### src/rtl/subleq_sequencer.sv
// subleq_sequencer: instruction FSM for the SUBLEQ machine.
// Sequences fetch/load/execute/writeback with a variable-latency memory
// handshake (timeout -> FAULT), halt detection, single-step mode, separate
// taken/not-taken PC strobes and a saturating retired-instruction counter.
//
// Ports
//   clk, rst           clock; asynchronous active-low reset
//   start              begin execution (sampled only in IDLE)
//   step_mode          return to IDLE after each instruction
//   clear              synchronous abort, highest priority after reset
//   mem_valid          memory read data valid for the current fetch
//   zero, negative     ALU flags, valid in WRITEBACK
//   c_addr, pc         branch target C and current PC
//   state              current state encoding
//   abc_ld .. pc_inc   datapath strobes
//   busy/halted/fault  status
//   instr_count        retired instructions, saturating
module subleq_sequencer #(
  parameter int unsigned          ADDR_W    = 8,
  parameter int unsigned          CNT_W     = 16,
  parameter logic [ADDR_W-1:0]    HALT_ADDR = ADDR_W'(8'hFF),
  parameter int unsigned          TIMEOUT   = 15
) (
  input  logic              clk,
  input  logic              rst,
  input  logic              start,
  input  logic              step_mode,
  input  logic              clear,
  input  logic              mem_valid,
  input  logic              zero,
  input  logic              negative,
  input  logic [ADDR_W-1:0] c_addr,
  input  logic [ADDR_W-1:0] pc,
  output logic [3:0]        state,
  output logic              abc_ld,
  output logic              mem_ab_ld,
  output logic              result_ld,
  output logic              read_en_abc,
  output logic              read_en_ab,
  output logic              write_en_b,
  output logic              pc_ld,
  output logic              pc_inc,
  output logic              busy,
  output logic              halted,
  output logic              fault,
  output logic [CNT_W-1:0]  instr_count
);

  localparam int unsigned WAIT_W = $clog2(TIMEOUT + 1);

  typedef enum logic [3:0] {
    S_IDLE         = 4'd0,
    S_FETCH_ABC    = 4'd1,
    S_LOAD_ABC     = 4'd2,
    S_FETCH_MEM_AB = 4'd3,
    S_LOAD_MEM_AB  = 4'd4,
    S_EXECUTE      = 4'd5,
    S_WRITEBACK    = 4'd6,
    S_HALT         = 4'd7,
    S_FAULT        = 4'd8
  } state_e;

  state_e              state_q, state_d;
  logic [WAIT_W-1:0]   wait_q, wait_d;
  logic [CNT_W-1:0]    cnt_q, cnt_d;
  logic                taken;

  assign taken = zero | negative;

  always_comb begin
    state_d = state_q;
    wait_d  = '0;       // any non-waiting cycle re-arms the counter for the next fetch
    cnt_d   = cnt_q;
    case (state_q)
      S_IDLE:         if (start) state_d = S_FETCH_ABC;
      S_FETCH_ABC: begin
        // mem_valid on the TIMEOUT-th wait is still accepted
        if (mem_valid)                      state_d = S_LOAD_ABC;
        else if (wait_q == WAIT_W'(TIMEOUT)) state_d = S_FAULT;
        else                                wait_d  = wait_q + 1'b1;
      end
      S_LOAD_ABC:     state_d = S_FETCH_MEM_AB;
      S_FETCH_MEM_AB: begin
        if (mem_valid)                      state_d = S_LOAD_MEM_AB;
        else if (wait_q == WAIT_W'(TIMEOUT)) state_d = S_FAULT;
        else                                wait_d  = wait_q + 1'b1;
      end
      S_LOAD_MEM_AB:  state_d = S_EXECUTE;
      S_EXECUTE:      state_d = S_WRITEBACK;
      S_WRITEBACK: begin
        if (cnt_q != '1) cnt_d = cnt_q + 1'b1;
        // a taken branch onto itself can never make progress, so treat it as halt
        if (taken && ((c_addr == HALT_ADDR) || (c_addr == pc))) state_d = S_HALT;
        else if (step_mode)                                     state_d = S_IDLE;
        else                                                    state_d = S_FETCH_ABC;
      end
      S_HALT:         state_d = S_HALT;
      S_FAULT:        state_d = S_FAULT;
      default:        state_d = S_IDLE;
    endcase
    if (clear) begin
      state_d = S_IDLE;
      wait_d  = '0;
      cnt_d   = '0;
    end
  end

  always_ff @(posedge clk or negedge rst) begin
    if (!rst) begin
      state_q <= S_IDLE;
      wait_q  <= '0;
      cnt_q   <= '0;
    end else begin
      state_q <= state_d;
      wait_q  <= wait_d;
      cnt_q   <= cnt_d;
    end
  end

  // Moore decode of the registered state; only the writeback side effects
  // depend on live inputs so that clear can suppress them in the same cycle.
  assign state       = state_q;
  assign read_en_abc = (state_q == S_FETCH_ABC);
  assign abc_ld      = (state_q == S_LOAD_ABC);
  assign read_en_ab  = (state_q == S_FETCH_MEM_AB);
  assign mem_ab_ld   = (state_q == S_LOAD_MEM_AB);
  assign result_ld   = (state_q == S_EXECUTE);
  assign write_en_b  = (state_q == S_WRITEBACK) & ~clear;
  assign pc_ld       = (state_q == S_WRITEBACK) & ~clear & taken;
  assign pc_inc      = (state_q == S_WRITEBACK) & ~clear & ~taken;
  assign halted      = (state_q == S_HALT);
  assign fault       = (state_q == S_FAULT);
  assign busy        = (state_q != S_IDLE) && (state_q != S_HALT) && (state_q != S_FAULT);
  assign instr_count = cnt_q;

endmodule

### config.mk
export PLATFORM = ihp-sg13g2
export DESIGN_NAME = subleq_sequencer
export DESIGN_NICKNAME = d
export VERILOG_FILES = /design/src/rtl/subleq_sequencer.sv
export SDC_FILE = /design/constraint.sdc
export NUM_CORES = 1
export LEC_CHECK = 0
export BUFFER_PORTS_ARGS = -buffer_cell sg13g2_buf_2
export CAP_MARGIN = 20
export CELL_PAD_IN_SITES_DETAIL_PLACEMENT = 0
export CELL_PAD_IN_SITES_GLOBAL_PLACEMENT = 1
export CORE_UTILIZATION = 41
export DETAILED_ROUTE_END_ITERATION = 10
export GPL_TIMING_DRIVEN = 0
export PLACE_DENSITY_LB_ADDON = 0.1
export SKIP_CTS_REPAIR_TIMING = 1
export SLEW_MARGIN = 20
export SYNTH_ARGS = -nofsm -noshare
export SYNTH_HDL_FRONTEND = slang
export SYNTH_SLANG_ARGS = --single-unit
### constraint.sdc
create_clock -name clk -period 3.8 [get_ports clk]
set_input_delay 0 -clock clk [delete_from_list [all_inputs] [get_ports clk]]
set_output_delay 0 -clock clk [all_outputs]
set_load 0.005 [all_outputs]
; Yosys cells after proc, flatten, opt, wreduce, memory -nomap -nowiden
; Cells that the tools add are included.
[totals]
reg_bits = 24
inputBits = 24
output_inout_bits = 31
wordCells = 51
[classes]
add_sub_neg = 2
n_eq_ne = 15
muxes = 15
bitwise_logic = 6
reduce_logical = 10
[ops]
columns = operator, n
row1 = $mux W16, 3
row2 = $mux W4, 9
row3 = $pmux W4 S9, 1
row4 = $add A16 B1 Y16 const B, 1
row5 = $eq A4 B3 Y1 const B, 4
row6 = $ne A16 B16 Y1 const B, 1
row7 = $eq A4 B2 Y1 const B, 2
row8 = $eq A4 B4 Y1 const B, 2
row9 = $eq A8 B8 Y1, 1
row10 = $eq A8 B8 Y1 const B, 1
row11 = $add A4 B1 Y4 const B, 1
row12 = $eq A4 B1 Y1 const B, 1
row13 = $logic_not A4 Y1, 1
row14 = $ne A4 B3 Y1 const B, 1
row15 = $ne A4 B4 Y1 const B, 1
row16 = $reduce_bool A2 Y1, 2
row17 = $reduce_bool A4 Y1, 1
row18 = $and A1 B1 Y1, 3
row19 = $logic_and A1 B1 Y1, 3
row20 = $mux W3, 1
row21 = $ne A3 B3 Y1 const B, 1
row22 = $not A1 Y1, 2
row23 = $reduce_and A2 Y1, 1
row24 = $reduce_or A2 Y1, 1
row25 = other kinds (3), 3

; Longest topological paths before layout
; Gate-level depths: netlist (run 1).
[depth]
word_depth = 6
ltp_mapped = 6
ltp_nobuf = 5

; Worst setup path before layout (run 1)
; Ideal clock, no wire load.
[synth_path]
kind = reg2reg
startpoint = register cnt_q[1], in the netlist instr_count[1]
endpoint = register cnt_q[12], in the netlist instr_count[12]
setup_ns = 0.122
t_arrival_ns = 1.117
t_required_ns = 3.678
path_slack_ns = 2.560
path_stages_with_launch = 7
n_path_buf = 1
synth_period_minus_slack_ns = 1.240
cell_sequence = dfrbpq_1 > nand4_1 > or4_1 > buf_4 > nor3_1 > mux2_1 > nor2b_1
[synth_via]
elab_chain_cells = 4
elab_cells_between_ends = 7
classes_between = add/sub: 1 / eq/ne: 1 / mux: 3 / reduce/logical: 2
[synth_rtl]
columns = item, line
row1 = from (decl), 65  ; logic [CNT_W-1:0] cnt_q, cnt_d;
row2 = from (signal assigned), 116  ; cnt_q <= cnt_d;
row3 = $add A16 B1 Y16, 91  ; if (cnt_q != '1) cnt_d = cnt_q + 1'b1;
row4 = $mux W16, 91
row5 = $mux W16, 74  ; case (state_q)
row6 = $mux W16, 101  ; if (clear) begin
; Parallel ways exist; a longest one is shown, timed or not. The select of a mux whose other input is x is not followed.
; A chain may end at the register's enable or synchronous reset.

; Worst setup path after layout (run 1)
[layout_path]
startpoint = register state_q[2], in the netlist state[2]
endpoint = register cnt_q[14], in the netlist instr_count[14]
[layout_via]
elab_chain_cells = 3
[layout_rtl]
columns = item, line
row1 = from (decl), 63  ; state_e state_q, state_d;
row2 = from (signal assigned), 114  ; state_q <= state_d;
row3 = $eq A4 B3 Y1, 74
row4 = $reduce_bool A2 Y1 (no line), --
row5 = $reduce_and A2 Y1 (no line), --
; Every way passes these cells.

==> reports/results.ini, run 1 <==
[run_status]
outcome = completed

[layout]
syn2layout_area_growth_pct = 24.38
drive_gt1_share_pct = 24.70
nNetsFinal = 273
antenna_cells = 0
final_cell_count_no_fill = 247
utilization_pct = 54.40
stdcell_area_um2 = 3277

[clock_tree]
cts_buffers = 5
cts.path.max_buffers = 2
cts_tree = built
cts.sinks = 24
clk_pin_slew_ns = 0.04
cts_root_buf = buf_4
cts_max_level = 2
insertion_delay_ns = 0.19

[critical_path]
path_cells = nand2b_1, buf_1, or4_1, buf_4, nor3_2, and4_1, nor3_1
rr_worst_depth = 7
cp_slowest_stage_delay_ns = 0.27
r2r-end = instr_count[14]
required_ns = 3.87
critPathCaptureType = flip-flop
r2r-start = state[2]
startpoint_type = flip-flop
arrival_ns = 1.51
cp_slowest_cell = dfrbpq_1
worstSetupPathType = reg -> reg
crit_fanout = 8
r2r_slack_ns = 2.36

[route]
postRouteAntennaNets = 0
drc = 0
wire_per_inst_um = 24.55
num_vias = 1445
wirelength_um = 6065
drtIter0Drc = 56
firstDrtPassIters = 4
detail_route.vias_per_cell = 5.850

[synth]
synth_cell_types = 26
netlist_instances = 177
synth_top_area_cell = dfrbpq_1
avgSynthCellArea_um2 = 14.88
netlist_area_um2 = 2635
ys_ff_latch = 24
ys_top_cells_by_area = dfrbpq_1 (45%), xnor2_1 (9.4%), nor2_1 (7.2%)
yosysWarnings = 1
synth_top_area_share_pct = 44.63
ys_seq_area_share_pct = 44.63
syn_nets = 201

[power_and_ir_drop]
powerDensity_nw_per_um2 = 150.5
fin_total_pwr_w = 0.0004933
ir_drop_uv = 1149
p_leak_nw = 184.1

[global_routing]
grt_max_degree = 9
track_usage_pct = 6.554
antenna_found_initial = 0
grt_pass1_wl_um = 9331
overflow = 0
grt_pass1_vias = 1446

[flow_run]
drv_cap = 0

[sta]
drv_fanout = 0
finalSetupViolCount = 0
hold_viol = 0
maxSlewViolCount = 0
setup_tns_ns = 0
max_slew_margin_pct = 86.32
fmax_ghz = 0.6945
period_minus_slack_ns = 1.440
clock_skew_ns = 0.005371
worst_slew_pin_slew_ns = 0.3431
rsz0062_at_grt = no
finalCritPeriodShare_pct = 37.89

[min_path]
hp-class = in -> reg
hold-path-cell-count = 4
holdPathEnd = state[0]
hold_start = step_mode

[die]
die_area_um2 = 13260
die_w_um = 115.2
taps = 0
num_rows = 20
initial_core_util_pct = 43.73
ios = 55
die_h_um = 115.2
core_um2 = 6024

[placement]
place_inst = 242
placed_area_um2 = 3204
portBuffers = 54
place_hpwl_um = 5009
place.gp.congestion = 0.5780

==> stage by stage <==
| step | hold WS [ns] | setup slack (ns) |
|---|---|---|
| after CTS | 0.006279 | 2.368 |
| after detailed placement | 0.2124 | 2.386 |
| final | 0.01616 | 2.360 |
| after global routing | 0.01270 | 2.245 |
| after floorplan | 0.09701 | 2.560 |
| after global placement | 0.2096 | 2.429 |
==> worst max-delay path: cells and delay by family, from the launching register on <==
family | cells | cell delay (ns)
buffers and inverters | 2 | 0.27
DFF | 1 | 0.27
and+or+nand+nor | 5 | 0.79
==> flip-flops by register name (all words and copies together) (netlist names) <==
| signal | cells |
|---|---|
| wait_q | 4 |
| instr_count | 16 |
| state | 4 |
==> cell type report <==
cell class / count / area, um^2
plain buffers: 6 / 50.80
fillers: 351 / 2747
flip-flops and latches: 24 / 1176
clock buffers: 5 / 72.58
multi-input cells: 135 / 1343
repair buffers: 65 / 569.7
inverters: 12 / 65.32
==> cells in the mapped netlist <==
library cell	count
a21oi_1	8
a21o_1	1
xnor2_1	17
xor2_1	2
nand2_1	10
nand2b_1	6
mux2_1	2
nor3_2	1
nor2b_1	3
nor2_1	26
o21ai_1	13
a221oi_1	1
or4_1	3
and4_1	1
inv_1	12
and2_1	3
and3_1	1
buf_4	1
dfrbpq_1	24
nor3_1	18
or2_1	3
buf_1	5
a22oi_1	1
nor4_1	2
nand3_1	5
nand4_1	8
==> power by group <==
group          switching, W  internal, W   total, W
registers        0.00000164     0.000344   0.000345
clock network     0.0000525    0.0000485   0.000101
logic             0.0000262    0.0000205  0.0000468
total             0.0000804     0.000413   0.000493
==> per-layer routing <==
layer	GRT usage [%]	share of wire, %	wire (um)
Metal4	0	1.4	85
Metal3	10.74	46	2807
Metal2	16.09	52	3171
Metal5	0	0	0
==> cell usage in the layout (no fill, tap or decap) <==
cell	synthesis	layout
nand3_1	5	5
nand2b_1	6	6
nor2b_1	3	3
nand4_1	8	8
buf_2	0	54
dfrbpq_1	24	24
a22oi_1	1	1
nor2_1	26	26
and3_1	1	1
and4_1	1	1
or2_1	3	3
mux2_1	2	2
xnor2_1	17	17
or4_1	3	3
nand2_1	10	10
inv_1	12	12
xor2_1	2	2
buf_4	1	6
a21oi_1	8	8
nor3_2	1	1
nor3_1	18	18
o21ai_1	13	13
a221oi_1	1	1
a21o_1	1	1
and2_1	3	3
buf_1	5	16
nor4_1	2	2
==> worst max path at each step <==
stage	start	to	cells past startpoint	slack [ns]
floorplan	instr_count[1]	instr_count[12]	6	2.56
global placement	state[2]	instr_count[14]	6	2.43
detailed placement	state[2]	instr_count[12]	7	2.39
CTS	state[2]	instr_count[12]	7	2.37
global route	instr_count[1]	instr_count[15]	6	2.24
finish	state[2]	instr_count[14]	7	2.36
==> kinds of logic after synthesis <==
| logic type | count (synthesis) | share of synthesized area [%] |
|---|---|---|
| and+or+nand+nor | 90 | 30.44 |
| DFF | 24 | 44.63 |
| muxes | 2 | 1.377 |
| AOI/OAI and AO/OA | 24 | 8.676 |
| buffers and inverters | 18 | 4.408 |
| xor gates and xnor gates | 19 | 10.47 |
(Power assumes the default switching activity.)
==> run 2: changes to the inputs <==
- CORE_UTILIZATION: 41 -> 39
- clock period: 3.8 -> 1.4 ns (I/O delays scaled with it)
==> run 2 against run 1 <==
Against the previous run: sequential power grew to 2.7 times the previous value; clock power rose to 2.7 times the previous value; maximum frequency grew 13%; critical endpoint unchanged; highest routed layer unchanged.
==> reports/results.ini, run 2 (same netlist as run 1, synthesis figures left out) <==
[layout]
multiInputGateArea_um2 = 1343
ff_latch_area_um2 = 1179
final_cell_mix = buf_2 (57), nor2_1 (26), dfrbpq_1 (22), nor3_1 (18), xnor2_1 (17)
nNetsFinal = 277
antenna_cells = 0
syn2layout_area_growth_pct = 26.10
final_cell_count_no_fill = 251
fillCellCount = 403
drive_gt1_share_pct = 26.69
layout_commonest_cell = buf_2
largest_reg_flops = 16
stdcell_area_um2 = 3322

[clock_tree]
cts.sinks = 24
clk_pin_slew_ns = 0.05
cts_buffers = 5
insertion_delay_ns = 0.19
cts_tree = built
cts_max_level = 2
cts_root_buf = buf_4
cts.path.max_buffers = 2

[die]
core_um2 = 6477
initial_core_util_pct = 40.67
num_rows = 21
die_w_um = 117.2
ios = 55
die_h_um = 117.2
die_area_um2 = 13730
taps = 0

[global_routing]
busiest_layer = Metal2
grt_max_degree = 9
grt_pass1_wl_um = 9367
use_metal2_pct = 14.39
overflow = 0
grt_use_metal3_pct = 10.49
grt_pass1_vias = 1525
grt_util_metal4_pct = 0
track_usage_pct = 6.105
antenna_found_initial = 0

[sta]
fmax_ghz = 0.7821
clock_skew_ns = 0.006151
period_minus_slack_ns = 1.279
fin_hold_ws_ns = 0.02295
rsz0062_at_grt = no
worst_slew_pin_slew_ns = 0.3215
drv_fanout = 0
fin_ws_ns = 0.1214
max_slew_margin_pct = 87.18
finalSetupViolCount = 0
hold_viol = 0
finalCritPeriodShare_pct = 91.33
maxSlewViolCount = 0

[placement]
place_inst = 242
portBuffers = 54
placed_area_um2 = 3204
dpl_worst_slack_ns = 0.001511
place_hpwl_um = 4737
place.gp.congestion = 0.5767

[critical_path]
required_ns = 1.47
crit_fanout = 7
arrival_ns = 1.34
startpoint_type = flip-flop
worstSetupPathType = reg -> reg
critPathCaptureType = flip-flop

[min_path]
hp-class = in -> reg

[power_and_ir_drop]
fin_total_pwr_w = 0.001338
p_leak_nw = 208.0
powerDensity_nw_per_um2 = 402.6
ir_drop_uv = 6719

[route]
num_vias = 1440
detail_route.vias_per_cell = 5.737
postRouteAntennaNets = 0
drtIter0Drc = 150
wirelength_um = 5864
firstDrtPassIters = 4
drc = 0
wire_per_inst_um = 23.36

[run_status]
outcome = completed

[flow_run]
drv_cap = 0

-- run 2: area by class of cell --
class,count,area share [%]
Buffer,6,1.529
Clock buffer,5,2.185
Inverter,12,1.966
Multi-Input combinational cell,135,40.42
Sequential cell,24,35.50
Timing Repair Buffer,69,18.41
-- run 2: critical path, stage by stage, from the launching register on --
cell,delay (ns)
dfrbpq_1,0.22
nand4_1,0.15
buf_2,0.13
or4_1,0.19
buf_4,0.10
nor3_2,0.14
and4_1,0.20
nor3_1,0.04
-- run 2: worst paths after layout --
path | to | depth (start not counted) | slack, ns | startpoint
min reg2reg | wait_q[0] | 1 | 0.29 | wait_q[0]
min | state[0] | 4 | 0.02 | step_mode
min in group asynchronous | state[0] | 2 | 0.10 | rst
max reg2reg | instr_count[14] | 7 | 0.12 | instr_count[1]
max in group asynchronous | instr_count[6] | 3 | 0.98 | rst
max | instr_count[14] | 7 | 0.12 | instr_count[1]
-- run 2: through the flow --
step	utilization, %	TNS (ns)
after floorplan	-	0
after CTS	50.59	-0.01704
after global placement	48.24	0
final	51.29	0
after global routing	51.29	0
after detailed placement	49.47	0
-- run 2: metal layers --
| metal | wire (um) | share of wire, % | vias to the layer above |
|---|---|---|---|
| Metal4 | 79 | 1.3 | 0 |
| Metal2 | 2878 | 49 | 649 |
| Metal3 | 2905 | 50 | 18 |
| Metal1 | - | - | 773 |
| Metal5 | 0 | 0 | - |
-- run 2: report_power, final --
part	internal, W	total [W]	switching, W
combinational	0.0000562	0.000124	0.0000679
clock	0.000132	0.000275	0.000143
sequential	0.000934	0.000939	0.00000484
total	0.00112	0.00134	0.000216
==> run 3: changes to the inputs <==
- CELL_PAD_IN_SITES_DETAIL_PLACEMENT: 0 -> 1
- CELL_PAD_IN_SITES_GLOBAL_PLACEMENT: 1 -> 2
- CORE_UTILIZATION: 39 -> 34
- clock period: 1.4 -> 1.6 ns (I/O delays scaled with it)
==> run 3 against run 2 <==
Against the previous run: design area is 1.4% lower; sequential share of layout area is 0.38 points higher; maximum frequency is 12% lower; register-to-register slack better by 0.03 ns; global-route usage is 0.13 points lower.
==> reports/results.ini, run 3 (same netlist as run 1, synthesis figures left out) <==
[flow_run]
drv_cap = 0

[power_and_ir_drop]
powerDensity_nw_per_um2 = 359.3
clkPwrFrac_pct = 20.9
p_int_w = 0.0009800
fin_total_pwr_w = 0.001177
p_sw_w = 0.0001971
p_sw_share_pct = 16.74
ir_drop_uv = 2113
p_leak_nw = 237.5
pwr-share-comb_pct = 9.4
seqPwrFrac_pct = 69.7

[sta]
setup_tns_ns = 0
maxSlewViolCount = 0
rsz0062_at_grt = no
max_slew_margin_pct = 85.05
hold_viol = 0
fmax_ghz = 0.6901
finalCritPeriodShare_pct = 90.56
period_minus_slack_ns = 1.449
worst_slew_pin_slew_ns = 0.3749
drv_fanout = 0
fin_ws_ns = 0.1510
clock_skew_ns = 0.003693
finalSetupViolCount = 0

[critical_path]
arrival_ns = 1.50
startpoint_type = flip-flop
critPathCaptureType = flip-flop
crit_fanout = 8
required_ns = 1.65
path_cells = nand2b_1, buf_1, or4_1, buf_4, nor3_2, a21oi_1, nor3_1
cp_slowest_cell = dfrbpq_1
cp_slowest_stage_delay_ns = 0.24
worstSetupPathType = reg -> reg

[route]
wire_per_inst_um = 26.03
drc = 0
firstDrtPassIters = 4
wirelength_um = 6430
num_vias = 1433
detail_route.vias_per_cell = 5.802
drtIter0Drc = 89
postRouteAntennaNets = 0

[clock_tree]
cts_tree = built
cts.sinks = 24
cts_buffers = 5
cts_max_level = 2
clk_pin_slew_ns = 0.05
insertion_delay_ns = 0.19
cts_root_buf = buf_4
cts.path.max_buffers = 2

[die]
ios = 55
die_h_um = 123.0
die_w_um = 123.0
taps = 0
core_um2 = 7265
initial_core_util_pct = 36.26
die_area_um2 = 15140
num_rows = 22

[run_status]
outcome = completed

[layout]
largest_reg_flops = 16
syn2layout_area_growth_pct = 24.38
nNetsFinal = 273
final_cell_mix = buf_2 (54), nor2_1 (26), dfrbpq_1 (24), nor3_1 (18), xnor2_1 (17)
antenna_cells = 0
layout_commonest_cell = buf_2
drive_gt1_share_pct = 24.70

[min_path]
hp-class = in -> reg

[placement]
dpl_worst_slack_ns = 0.1823
portBuffers = 54
place_hpwl_um = 5254
place.gp.congestion = 0.5880

[global_routing]
overflow = 0
track_usage_pct = 5.973
grt_max_degree = 9
grt_pass1_wl_um = 10310
grt_pass1_vias = 1602
antenna_found_initial = 0

[run 3: stage by stage]
stage	util (%)	cells	hold slack [ns]	area, um^2
floorplan	-	177	0.09701	2635
global placement	43.01	231	0.2211	3124
detailed placement	44.11	242	0.2164	3204
CTS	45.10	247	0.006486	3277
global route	45.10	247	0.02726	3277
finish	45.10	247	0.01179	3277
[run 3: layout make-up]
| cell class | count | area, um^2 |
|---|---|---|
| plain buffers | 6 | 50.80 |
| clock buffers | 5 | 72.58 |
| fillers | 535 | 3988 |
| inverters | 12 | 65.32 |
| multi-input cells | 135 | 1343 |
| flip-flops and latches | 24 | 1176 |
| repair buffers | 65 | 569.7 |
[run 3: path summary, 6_finish.rpt]
kind / cells after the start / to / slack [ns] / start
max in group asynchronous: 3 / instr_count[5] / 1.17 / rst
setup reg to reg: 7 / instr_count[14] / 0.15 / state[1]
hold reg to reg: 1 / wait_q[0] / 0.30 / wait_q[0]
hold / removal: 4 / state[0] / 0.01 / step_mode
min in group asynchronous: 2 / state[0] / 0.11 / rst
setup / recovery: 7 / instr_count[14] / 0.15 / state[1]
[run 3: power by group through the flow]
stage               combinational (W)  sequential (W)  clock [W]
global route                 0.000124        0.000820   0.000277
finish                       0.000111        0.000821   0.000246
global placement             0.000100        0.000831          0
detailed placement           0.000111        0.000832          0
CTS                          0.000112        0.000820   0.000253
floorplan                   0.0000471        0.000831          0
[run 3: metal layers]
metal	GRT usage, %	wire (um)	vias to the layer above
Metal5	0	0	-
Metal4	0.03056	61	0
Metal3	10.23	3109	12
Metal2	14.09	3260	653
Metal1	-	-	768
[run 3: critical path: cells and delay by family (launching register included)]
family                 cells  cell delay (ns)
DFF                        1             0.24
and+or+nand+nor            4             0.66
AOI/OAI and AO/OA          1             0.12
buffers and inverters      2             0.29
